--- config.mk ---
export PLATFORM = ihp-sg13g2
export DESIGN_NAME = rom_fetch
export DESIGN_NICKNAME = d
export VERILOG_FILES = /design/src/rtl/rom_pkg.sv /design/src/rtl/pc_counter.sv /design/src/rtl/rom_fetch.sv
export SDC_FILE = /design/constraint.sdc
export NUM_CORES = 1
export LEC_CHECK = 0
export BUFFER_PORTS_ARGS = -buffer_cell sg13g2_buf_1
export CORE_MARGIN = 18
export CORE_UTILIZATION = 30
export CTS_BUF_LIST = sg13g2_buf_8
export CTS_CLUSTER_SIZE = 5
export DETAILED_ROUTE_END_ITERATION = 10
export REMOVE_ABC_BUFFERS = 1
export SKIP_LAST_GASP = 1
export SYNTH_ARGS = -nofsm -noshare
export SYNTH_HDL_FRONTEND = slang
export SYNTH_HIERARCHICAL = 1
export SYNTH_SLANG_ARGS = --single-unit
export TNS_END_PERCENT = 30
--- constraint.sdc ---
create_clock -name clk -period 1.8 [get_ports clk]
set_input_delay 0.09 -clock clk [delete_from_list [all_inputs] [get_ports clk]]
set_output_delay 0.09 -clock clk [all_outputs]
set_load 0.005 [all_outputs]
--- src/rtl/rom_pkg.sv ---
// Shared constants and state type for the program-ROM fetch path.
// Sized for the 4096 x 8 program ROM.
package rom_pkg;

   localparam int ROM_AW = 12;
   localparam int ROM_DW = 8;

   typedef enum logic [1:0] {
      IDLE  = 2'd0,
      FETCH = 2'd1,
      HOLD  = 2'd2
   } fetch_state_t;

endpackage

--- src/rtl/pc_counter.sv ---
// Program counter with load-over-increment priority.
// Also produces a registered one-cycle pulse when the count rolls over from all-ones.
module pc_counter
   import rom_pkg::*;
#(
   parameter int AW = ROM_AW
) (
   input  logic          clk_i,
   input  logic          rst_ni,
   input  logic          load_i,
   input  logic [AW-1:0] load_val_i,
   input  logic          inc_i,
   output logic [AW-1:0] pc_o,
   output logic          wrap_o
);

   logic [AW-1:0] pc_q, pc_d;
   logic          wrap_q, wrap_d;

   // A load cancels an increment in the same cycle, so it can never report a wrap.
   always_comb begin
      pc_d   = pc_q;
      wrap_d = 1'b0;
      if (load_i) begin
         pc_d = load_val_i;
      end else if (inc_i) begin
         pc_d   = pc_q + AW'(1);
         wrap_d = &pc_q;
      end
   end

   always_ff @(posedge clk_i or negedge rst_ni) begin
      if (!rst_ni) begin
         pc_q   <= '0;
         wrap_q <= 1'b0;
      end else begin
         pc_q   <= pc_d;
         wrap_q <= wrap_d;
      end
   end

   assign pc_o   = pc_q;
   assign wrap_o = wrap_q;

endmodule

--- src/rtl/rom_fetch.sv ---
// Sequential program-ROM reader.
// Drives the ROM address from the PC and hands each byte downstream as instruction/operand nibbles over valid/ready.
module rom_fetch
   import rom_pkg::*;
#(
   parameter int AW = ROM_AW,
   parameter int DW = ROM_DW
) (
   input  logic            clk,
   input  logic            reset,
   input  logic            start,
   input  logic            stop,
   input  logic            load,
   input  logic [AW-1:0]   load_addr,
   output logic [AW-1:0]   rom_addr,
   input  logic [DW-1:0]   rom_data,
   output logic [DW/2-1:0] instr,
   output logic [DW/2-1:0] oprnd,
   output logic            valid,
   input  logic            ready,
   output logic            busy,
   output logic            wrap
);

   fetch_state_t    state_q, state_d;
   logic            valid_q, valid_d;
   logic            stopPend_q, stopPend_d;
   logic [DW/2-1:0] instr_q, instr_d;
   logic [DW/2-1:0] oprnd_q, oprnd_d;
   logic            pcInc;

   pc_counter #(
      .AW(AW)
   ) u_pc (
      .clk_i      (clk),
      .rst_ni     (reset),
      .load_i     (load),
      .load_val_i (load_addr),
      .inc_i      (pcInc),
      .pc_o       (rom_addr),
      .wrap_o     (wrap)
   );

   // A stop arriving on the handshake cycle itself is honoured immediately.
   always_comb begin
      state_d    = state_q;
      valid_d    = valid_q;
      stopPend_d = stopPend_q;
      instr_d    = instr_q;
      oprnd_d    = oprnd_q;
      pcInc      = 1'b0;
      if (load) begin
         state_d    = IDLE;
         valid_d    = 1'b0;
         stopPend_d = 1'b0;
      end else begin
         unique case (state_q)
            IDLE: begin
               if (start) begin
                  state_d = FETCH;
               end
            end
            FETCH: begin
               state_d = HOLD;
               valid_d = 1'b1;
               instr_d = rom_data[DW-1:DW/2];
               oprnd_d = rom_data[DW/2-1:0];
               if (stop) begin
                  stopPend_d = 1'b1;
               end
            end
            HOLD: begin
               if (stop) begin
                  stopPend_d = 1'b1;
               end
               if (valid_q && ready) begin
                  pcInc   = 1'b1;
                  valid_d = 1'b0;
                  if (stopPend_q || stop) begin
                     state_d    = IDLE;
                     stopPend_d = 1'b0;
                  end else begin
                     state_d = FETCH;
                  end
               end
            end
            default: begin
               state_d = IDLE;
            end
         endcase
      end
   end

   always_ff @(posedge clk or negedge reset) begin
      if (!reset) begin
         state_q    <= IDLE;
         valid_q    <= 1'b0;
         stopPend_q <= 1'b0;
         instr_q    <= '0;
         oprnd_q    <= '0;
      end else begin
         state_q    <= state_d;
         valid_q    <= valid_d;
         stopPend_q <= stopPend_d;
         instr_q    <= instr_d;
         oprnd_q    <= oprnd_d;
      end
   end

   assign instr = instr_q;
   assign oprnd = oprnd_q;
   assign valid = valid_q;
   assign busy  = (state_q != IDLE);

endmodule

==> flow_summary.json, run 1 <==
{
  "p_leak_uw": 0.283,
  "hp-class": "in -> reg",
  "reg2regPathDepth": 6,
  "synthToLayoutAreaGrowth_pct": 23.9,
  "drtAntennaViolNets": 0,
  "required_ns": 1.81,
  "finalSetupViolCount": 0,
  "cts_setup_buffers": 0,
  "syn_area_per_cell_sq_um": 18.9,
  "maxCapViolations": 0,
  "wirelength_um": 4160,
  "start_kind": "flip-flop",
  "crit_chain": "or2_1 > nor3_1 > nand4_1 > nor2_1 > nand4_1 > nor3_1",
  "cts.path.max_buffers": 2,
  "ios": 49,
  "io_buffer_count": 48,
  "r2r_start": "state_q[0]",
  "holdPathStages": 3,
  "fmaxAchievable_mhz": 649,
  "cts.htree.levels": 2,
  "cts_resized": 0,
  "power_per_cell_area_nw_per_um2": 517,
  "yosys_warnings": 4,
  "ys_ff_latch": 25,
  "first_global_vias": 1066,
  "dr_total_vias": 961,
  "syn-cell-area_sq_um": 2140,
  "grt_max_degree": 9,
  "setup-tns-final_ns": 0,
  "finalHoldViolations": 0,
  "hpwl_um": 3370,
  "hold_ws_ns": 0.107,
  "period_needed_ns": 1.54,
  "slew_headroom": 0.871,
  "grt_pass1_wl_um": 6550,
  "finClkSkew_ns": 0.00214,
  "tritoncts.num_buffers": 5,
  "hold_buffers": 0,
  "rsz0062_at_grt": "false",
  "worst_slack_ns": 0.259,
  "cts_tree": "done",
  "core_area_sq_um": 6990,
  "drive_gt1_frac": 0.0462,
  "r2r-end": "u_pc/wrap_o",
  "layout_common_cells": "buf_1 (55), dfrbpq_1 (25), nand2_1 (19), o21ai_1 (12), mux2_1 (8)",
  "worst_path_largest_cell_delay_ns": 0.33,
  "criticalPathCategory": "reg -> reg",
  "cts.sinks": 25,
  "drc": 0,
  "final_common_cell": "buf_1",
  "end_kind": "flip-flop",
  "antenna_found_initial": 0,
  "n_tap_cell": 0,
  "min_to": "u_pc/pc_o[11]",
  "dr.pass1.iters": 4,
  "dieWidth_um": 120,
  "min_from": "load_addr[11]",
  "finalCritPeriodShare": 0.856,
  "wire_per_inst_um": 24.1,
  "nets": 198,
  "synthCells": 113,
  "ir_drop_mv": 2.34,
  "status": "completed",
  "drt_iter0_drc": 49,
  "clock-root-buffer": "buf_8",
  "critical_path_arrival_ns": 1.55,
  "viasPerCell": 5.55,
  "seq_area_frac_synth": 0.573,
  "synth_cell_types": 22,
  "overflow": 0,
  "placement.cell_area_sq_um": 2520,
  "place_ws_ns": 0.274,
  "die_area_sq_um": 14500,
  "num_antenna_cells": 0,
  "design_area_sq_um": 2650,
  "cts.clk_slew.worst_paths_ns": 0.03,
  "r2r_slack_ns": 0.26,
  "crit_fanout": 8,
  "grt_usage": 0.0418,
  "die_h_um": 120,
  "gp_congestion": 0.529,
  "clk_latency_ns": 0.14,
  "critical-path-slowest-cell": "nand4_1",
  "start_util": 0.306,
  "maxSlewViolCount": 0,
  "rows": 22,
  "worstMarginPinSlew_ns": 0.323,
  "drv_fanout": 0
}
## stage by stage
stage                     power, uW  std cells   util
after global routing           1430        173  0.379
after CTS                      1380        173  0.379
after floorplan                 948        110      -
after global placement         1030        165  0.360
after detailed placement       1030        165  0.360
final                          1370        173  0.379
## worst max-delay path: cells and delay by family, from the launching register on
family           cells  cell delay (ns)
flip-flops           1             0.24
AND/OR/NAND/NOR      6             1.18
## synth_stat cells (all sizes together)
master | count | area (sq um)
a21oi | 4 | 36.3
and4 | 1 | 14.5
buf | 3 | 21.8
dfrbpq | 25 | 1220
inv | 4 | 21.8
mux2 | 8 | 145
nand2 | 19 | 138
nand2b | 2 | 23.6
nand3 | 2 | 18.1
nand3b | 1 | 12.7
nand4 | 4 | 43.5
nor2 | 3 | 25.4
nor3 | 7 | 63.5
nor4 | 3 | 32.7
o21ai | 12 | 109
or2 | 2 | 20.0
or4 | 1 | 14.5
xnor2 | 7 | 102
xor2 | 5 | 72.6
## registers in the layout, summed over array words and instances, names as in the netlist
register and count:
stopPend_q 1, instr 4, u_pc/wrap_o 1, oprnd 4, valid 1, state_q 2
u_pc/pc_o 12
## worst max-delay path by stage
stage / from / endpoint / cells past startpoint
after floorplan: state_q[0] / u_pc/pc_o[11] / 6
after global placement: state_q[0] / u_pc/pc_o[11] / 6
after detailed placement: state_q[0] / u_pc/pc_o[10] / 6
after CTS: state_q[0] / u_pc/wrap_o / 6
after global routing: valid / u_pc/pc_o[11] / 6
final: state_q[0] / u_pc/wrap_o / 6
## layout make-up
type / instances / area, sq um
inverters: 4 / 21.8
repair buffers: 55 / 399
fillers: 435 / 4330
flip-flops and latches: 25 / 1220
clock inverters: 3 / 16.3
multi-input cells: 81 / 871
clock buffers: 5 / 118
## metal layers
metal / part of all wire / GRT usage / vias to the layer above / routed length [um]
Metal5: 0 / 0 / - / 0
Metal4: 0.0084 / 0 / 0 / 35
Metal3: 0.52 / 0.0737 / 4 / 2160
Metal2: 0.47 / 0.0960 / 427 / 1970
Metal1: - / - / 530 / -
## kinds of logic after synthesis
logic type | after synthesis | share of synthesized area
mux | 8 | 0.0679
simple gates | 45 | 0.190
flops | 25 | 0.573
compound gates | 16 | 0.0679
buf+inv | 7 | 0.0204
xor+xnor | 12 | 0.0814
## where the power goes
part | internal [uW] | total [uW] | switching, uW
Clock | 210 | 345 | 134
Sequential | 847 | 881 | 34.4
Combinational | 78.0 | 145 | 67.2
Total | 1130 | 1370 | 236
No activity file was read; power rests on OpenSTA's default activity.
==> inputs of run 2 (changes only) <==
--- a/config.mk
+++ b/config.mk
@@ -5,12 +5,12 @@
 export SDC_FILE = /design/constraint.sdc
 export NUM_CORES = 1
 export LEC_CHECK = 0
-export BUFFER_PORTS_ARGS = -buffer_cell sg13g2_buf_1
 export CORE_MARGIN = 18
 export CORE_UTILIZATION = 30
 export CTS_BUF_LIST = sg13g2_buf_8
 export CTS_CLUSTER_SIZE = 5
 export DETAILED_ROUTE_END_ITERATION = 10
+export DONT_BUFFER_PORTS = 1
 export REMOVE_ABC_BUFFERS = 1
 export SKIP_LAST_GASP = 1
 export SYNTH_ARGS = -nofsm -noshare
==> run 2 against run 1 <==
Final cell count decreased by 31%; sequential share of layout area increased by 8.0 points; utilization fell by 5.6 points; sequential power is 2% higher; largest power group unchanged.
==> flow_summary.json, run 2 (synthesis results as in run 1) <==
{
  "drc": 0,
  "cts_setup_buffers": 0,
  "finalHoldViolations": 0,
  "antenna_found_initial": 0,
  "n_tap_cell": 0,
  "worstMarginPinSlew_ns": 0.252,
  "fmaxAchievable_mhz": 721,
  "drv_fanout": 0,
  "p_leak_uw": 0.306,
  "hold_buffers": 0,
  "clk_latency_ns": 0.14,
  "wirelength_um": 4210,
  "dr_total_vias": 818,
  "die_h_um": 120,
  "num_antenna_cells": 0,
  "maxCapViolations": 0,
  "clock-root-buffer": "buf_8",
  "crit_fanout": 8,
  "viasPerCell": 6.87,
  "route.metal3.wl_um": 2050,
  "tritoncts.num_buffers": 5,
  "largest_reg_flops": 12,
  "slew_headroom": 0.899,
  "grt_usage": 0.0408,
  "ios": 49,
  "final_common_cell": "dfrbpq_1",
  "ir_drop_mv": 6.30,
  "grt_pass1_wl_um": 6250,
  "cts_tree": "done",
  "nets": 144,
  "period_needed_ns": 1.39,
  "finalSetupViolCount": 0,
  "start_util": 0.306,
  "wire_per_inst_um": 35.4,
  "highest_layer": "Metal4",
  "power_per_cell_area_nw_per_um2": 585,
  "core_area_sq_um": 6990,
  "layout_common_cells": "dfrbpq_1 (25), nand2_1 (19), o21ai_1 (12), mux2_1 (8)",
  "setup-tns-final_ns": 0,
  "drtAntennaViolNets": 0,
  "synthToLayoutAreaGrowth_pct": 5.60,
  "dieWidth_um": 120,
  "cts.path.max_buffers": 2,
  "finClkSkew_ns": 0.00319,
  "dr.pass1.iters": 4,
  "required_ns": 1.82,
  "grt_max_degree": 31,
  "finalCritPeriodShare": 0.770,
  "criticalPathCategory": "reg -> reg",
  "cts.htree.levels": 2,
  "rows": 22,
  "gp_congestion": 0.530,
  "rsz0062_at_grt": "false",
  "fin_util": 0.323,
  "cts.sinks": 25,
  "drt-metal2-wl_um": 2080,
  "io_buffer_count": 0,
  "start_kind": "flip-flop",
  "overflow": 0,
  "first_global_vias": 843,
  "die_area_sq_um": 14500,
  "status": "completed",
  "drt_iter0_drc": 42,
  "maxSlewViolCount": 0,
  "cts_resized": 0,
  "hp-class": "in -> reg",
  "critical_path_arrival_ns": 1.40,
  "end_kind": "flip-flop",
  "hpwl_um": 3260,
  "cts.clk_slew.worst_paths_ns": 0.03,
  "drive_gt1_frac": 0.0672,
  "dr_wl_metal4_um": 81
}
run 2: changes by cell type in the layout (fill, tap and decap cells not counted), sizes merged:
cell / previous run / this run
buf: 60 / 6
run 2: area by class of cell:
type | count | area (sq um)
fillers | 450 | 4730
flip-flops and latches | 25 | 1220
multi-input cells | 81 | 871
clock buffers | 5 | 118
inverters | 4 | 21.8
clock inverters | 3 | 16.3
repair buffers | 1 | 7.26
run 2: metal layers:
metal,up-vias,global-route usage
Metal1,421,-
Metal2,375,0.0977
Metal3,22,0.0686
Metal4,0,0
Metal5,-,0
run 2: worst paths after layout:
kind / from / to / slack, ns / cells after the start
min in group asynchronous: reset / oprnd[1] / 0.04 / 0
worst min register to register: stopPend_q / stopPend_q / 0.33 / 2
max in group asynchronous: reset / u_pc/pc_o[8] / 1.73 / 0
worst min-delay path: load / state_q[1] / 0.006 / 1
worst max register to register: state_q[0] / u_pc/pc_o[6] / 0.41 / 7
worst max-delay path: state_q[0] / u_pc/pc_o[6] / 0.41 / 7
run 2: critical path: stages (launching register included):
cell and delay (ns):
dfrbpq_1 0.24, or2_1 0.14, nor3_1 0.13, buf_1 0.15
and4_1 0.24, nand4_1 0.15, xor2_1 0.13, o21ai_1 0.08
run 2: per-stage QoR:
step / hold WS (ns) / worst slack (ns) / cells / cell area [sq um] / power [uW]
after floorplan: 0.143 / 0.485 / 110 / 2120 / 948
after global placement: 0.158 / 0.449 / 111 / 2120 / 973
after detailed placement: 0.181 / 0.409 / 111 / 2120 / 979
after CTS: 0.0266 / 0.398 / 119 / 2260 / 1330
after global routing: 0.0211 / 0.267 / 119 / 2260 / 1370
final: 0.00560 / 0.413 / 119 / 2260 / 1320
run 2: where the power goes:
group          internal, uW  switching [uW]  total (uW)
clock                   210             139         350
combinational          45.4            27.3        72.7
sequential              847            52.2         900
total                  1100             219        1320
==> inputs of run 3 (changes only) <==
--- a/config.mk
+++ b/config.mk
@@ -5,6 +5,7 @@
 export SDC_FILE = /design/constraint.sdc
 export NUM_CORES = 1
 export LEC_CHECK = 0
+export ABC_AREA = 1
 export CORE_MARGIN = 18
 export CORE_UTILIZATION = 30
 export CTS_BUF_LIST = sg13g2_buf_8
==> constraint.sdc (replaced) <==
create_clock -name clk -period 1.2 [get_ports clk]
set_input_delay 0.06 -clock clk [delete_from_list [all_inputs] [get_ports clk]]
set_output_delay 0.06 -clock clk [all_outputs]
set_load 0.005 [all_outputs]
==> run 3 against run 2 <==
First-iteration DRC count fell by 4.8%; worst hold slack gained 0.0092 ns; utilization increased by 2.0 points; via count grew 16%; non-clock buffer count rose by 14; setup slack got worse by 0.36 ns; clock skew is 0.0021 ns lower; clock power is 50% higher; combinational power rose to 3.0 times the previous value; die area up 2.9%; power grew 66%; highest routed layer unchanged.
==> flow_summary.json, run 3 <==
{
  "yosys_warnings": 4,
  "gp_congestion": 0.550,
  "first_global_vias": 938,
  "dieWidth_um": 122,
  "drc": 0,
  "placement.cell_area_sq_um": 2240,
  "drt_iter0_drc": 40,
  "grt_max_degree": 26,
  "finalCritPeriodShare": 0.959,
  "crit_end": "u_pc/pc_o[11]",
  "antenna_found_initial": 0,
  "hp-class": "in -> async",
  "ys_ff_latch": 25,
  "final_common_cell": "dfrbpq_1",
  "syn-cell-area_sq_um": 2230,
  "slew_headroom": 0.932,
  "crit_chain": "inv_1 > nor3_2 > nand4_1 > nor3_2 > nand3_1 > nand2_1 > nand3_1 > nand2_1",
  "wire_per_inst_um": 30.4,
  "rsz0062_at_grt": "true",
  "critical_path_arrival_ns": 1.18,
  "criticalPathCategory": "reg -> reg",
  "cts.sinks": 25,
  "reg2regPathDepth": 8,
  "drv_fanout": 0,
  "worst_path_largest_cell_delay_ns": 0.18,
  "grt_usage": 0.0428,
  "startpoint": "u_pc/pc_o[2]",
  "required_ns": 1.23,
  "rows": 22,
  "finClkSkew_ns": 0.00112,
  "synth_most_common_cell": "dfrbpq_1",
  "cts.clk_slew.worst_paths_ns": 0.03,
  "period_needed_ns": 1.15,
  "clock-root-buffer": "buf_8",
  "design_area_sq_um": 2460,
  "status": "completed",
  "drive_gt1_frac": 0.115,
  "ir_drop_mv": 4.44,
  "die_h_um": 122,
  "critical-path-slowest-cell": "dfrbpq_1",
  "crit_family": "simple AND/OR/NAND/NOR gates",
  "maxCapViolations": 0,
  "ios": 49,
  "dr.pass1.iters": 4,
  "layout_common_cells": "dfrbpq_1 (22), nand2_1 (17), buf_1 (13), nor2_1 (12), o21ai_1 (11)",
  "cts.htree.levels": 2,
  "synthFlopType": "dfrbpq_1",
  "hpwl_um": 3420,
  "core_area_sq_um": 7150,
  "place_ws_ns": -0.000375,
  "start_kind": "flip-flop",
  "io_buffer_count": 0,
  "finalHoldViolations": 0,
  "n_tap_cell": 0,
  "largest_reg_flops": 12,
  "overflow": 0,
  "drtAntennaViolNets": 0,
  "wirelength_um": 4510,
  "r2r-end": "u_pc/pc_o[11]",
  "clk_latency_ns": 0.14,
  "yosysTopAreaCellShare": 0.550,
  "critPathBufInv": 1,
  "dr_total_vias": 946,
  "worstMarginPinSlew_ns": 0.171,
  "power_per_cell_area_nw_per_um2": 894,
  "cts_tree": "done",
  "cts.path.max_buffers": 2,
  "r2r_start": "u_pc/pc_o[2]",
  "end_kind": "flip-flop",
  "synth_commonest_cells": "dfrbpq_1 (25), nand2_1 (17), nor2_1 (13)",
  "viasPerCell": 6.39,
  "crit_fanout": 5,
  "worst-path-stages": 8,
  "grt_pass1_wl_um": 6800,
  "nets": 173,
  "p_leak_uw": 0.303,
  "worst_slack_ns": 0.0497,
  "syn_area_per_cell_sq_um": 17.3,
  "die_area_sq_um": 14900,
  "maxSlewViolCount": 0,
  "tritoncts.num_buffers": 5,
  "synth_cell_types": 23,
  "post-synth-top-area-cell": "dfrbpq_1",
  "fmaxAchievable_mhz": 869,
  "seq_area_frac_synth": 0.550,
  "synthCells": 129,
  "setup-tns-final_ns": 0,
  "synth_area_leaders": "dfrbpq_1 (55%), mux2_1 (6.5%), nand2_1 (5.5%)",
  "start_util": 0.312,
  "num_antenna_cells": 0,
  "synthToLayoutAreaGrowth_pct": 10.3,
  "finalSetupViolCount": 0,
  "r2r_slack_ns": 0.05
}
[run 3: cell types whose count changed after synthesis, sizes merged, moves of 4 or more]
cell / previous run / this run
a22oi: 0 / 10
nor2: 3 / 13
inv: 4 / 10
nor2b: 0 / 5
nand3: 2 / 6
xnor2: 7 / 3
xor2: 5 / 1
[run 3: worst register-to-register path, stage delays in order, from the launching register on]
cell and delay (ns):
dfrbpq_1 0.18, inv_1 0.07, nor3_2 0.12, nand4_1 0.16, nor3_2 0.18, nand3_1 0.15
nand2_1 0.06, nand3_1 0.08, nand2_1 0.04
[run 3: logic make-up after synthesis]
group	after synthesis	synth area share
AO/OA/AOI/OAI	25	0.110
XOR/XNOR	4	0.0261
buffers and inverters	14	0.0489
flip-flops	25	0.550
multiplexers	8	0.0652
AND/OR/NAND/NOR	53	0.200
[run 3: final cells by class]
type,instances,area (sq um)
multi-input combinational,90,902
fill,467,4690
timing repair buffer,15,120
sequential,25,1230
clock inverter,3,16.3
inverter,10,70.8
clock buffer,5,118
[run 3: what timing repair did]
item,in CTS,in global routing
setup buffers,3,4
setup endpoints to repair,1,12
gates resized for setup,1,5
endpoints found under the hold margin,1,0
pin swaps,3,6
hold buffers,1,0
gates cloned,0,0
[run 3: layer usage]
metal   share of wire  wire [um]  GRT usage  vias to the layer above
Metal1              -          -          -                      495
Metal2           0.53       2390      0.102                      441
Metal3           0.46       2080     0.0724                       10
Metal4         0.0089         40          0                        0
Metal5              0          0          0                        -
[run 3: worst min-delay path by stage]
stage	to	from	depth (start not counted)
2_1_floorplan	valid	load	1
3_3_place_gp	valid	load	1
3_5_place_dp	valid	load	1
4_1_cts	u_pc/pc_o[6]	reset	0
5_1_grt	u_pc/pc_o[5]	reset	0
6_report	u_pc/pc_o[6]	reset	0
[run 3: where the power goes]
part           total, uW  switching (uW)  internal [uW]
Sequential          1450            97.6           1360
Combinational        217            92.7            124
Clock                525             210            315
[run 3: through the flow]
step	hold WS, ns	power [uW]	utilization	instances
after floorplan	0.119	1600	-	125
after global placement	0.138	1670	0.314	132
after detailed placement	0.137	1680	0.314	132
after CTS	0.0167	2220	0.338	144
after global routing	0.00918	2290	0.344	148
final	0.0148	2200	0.344	148
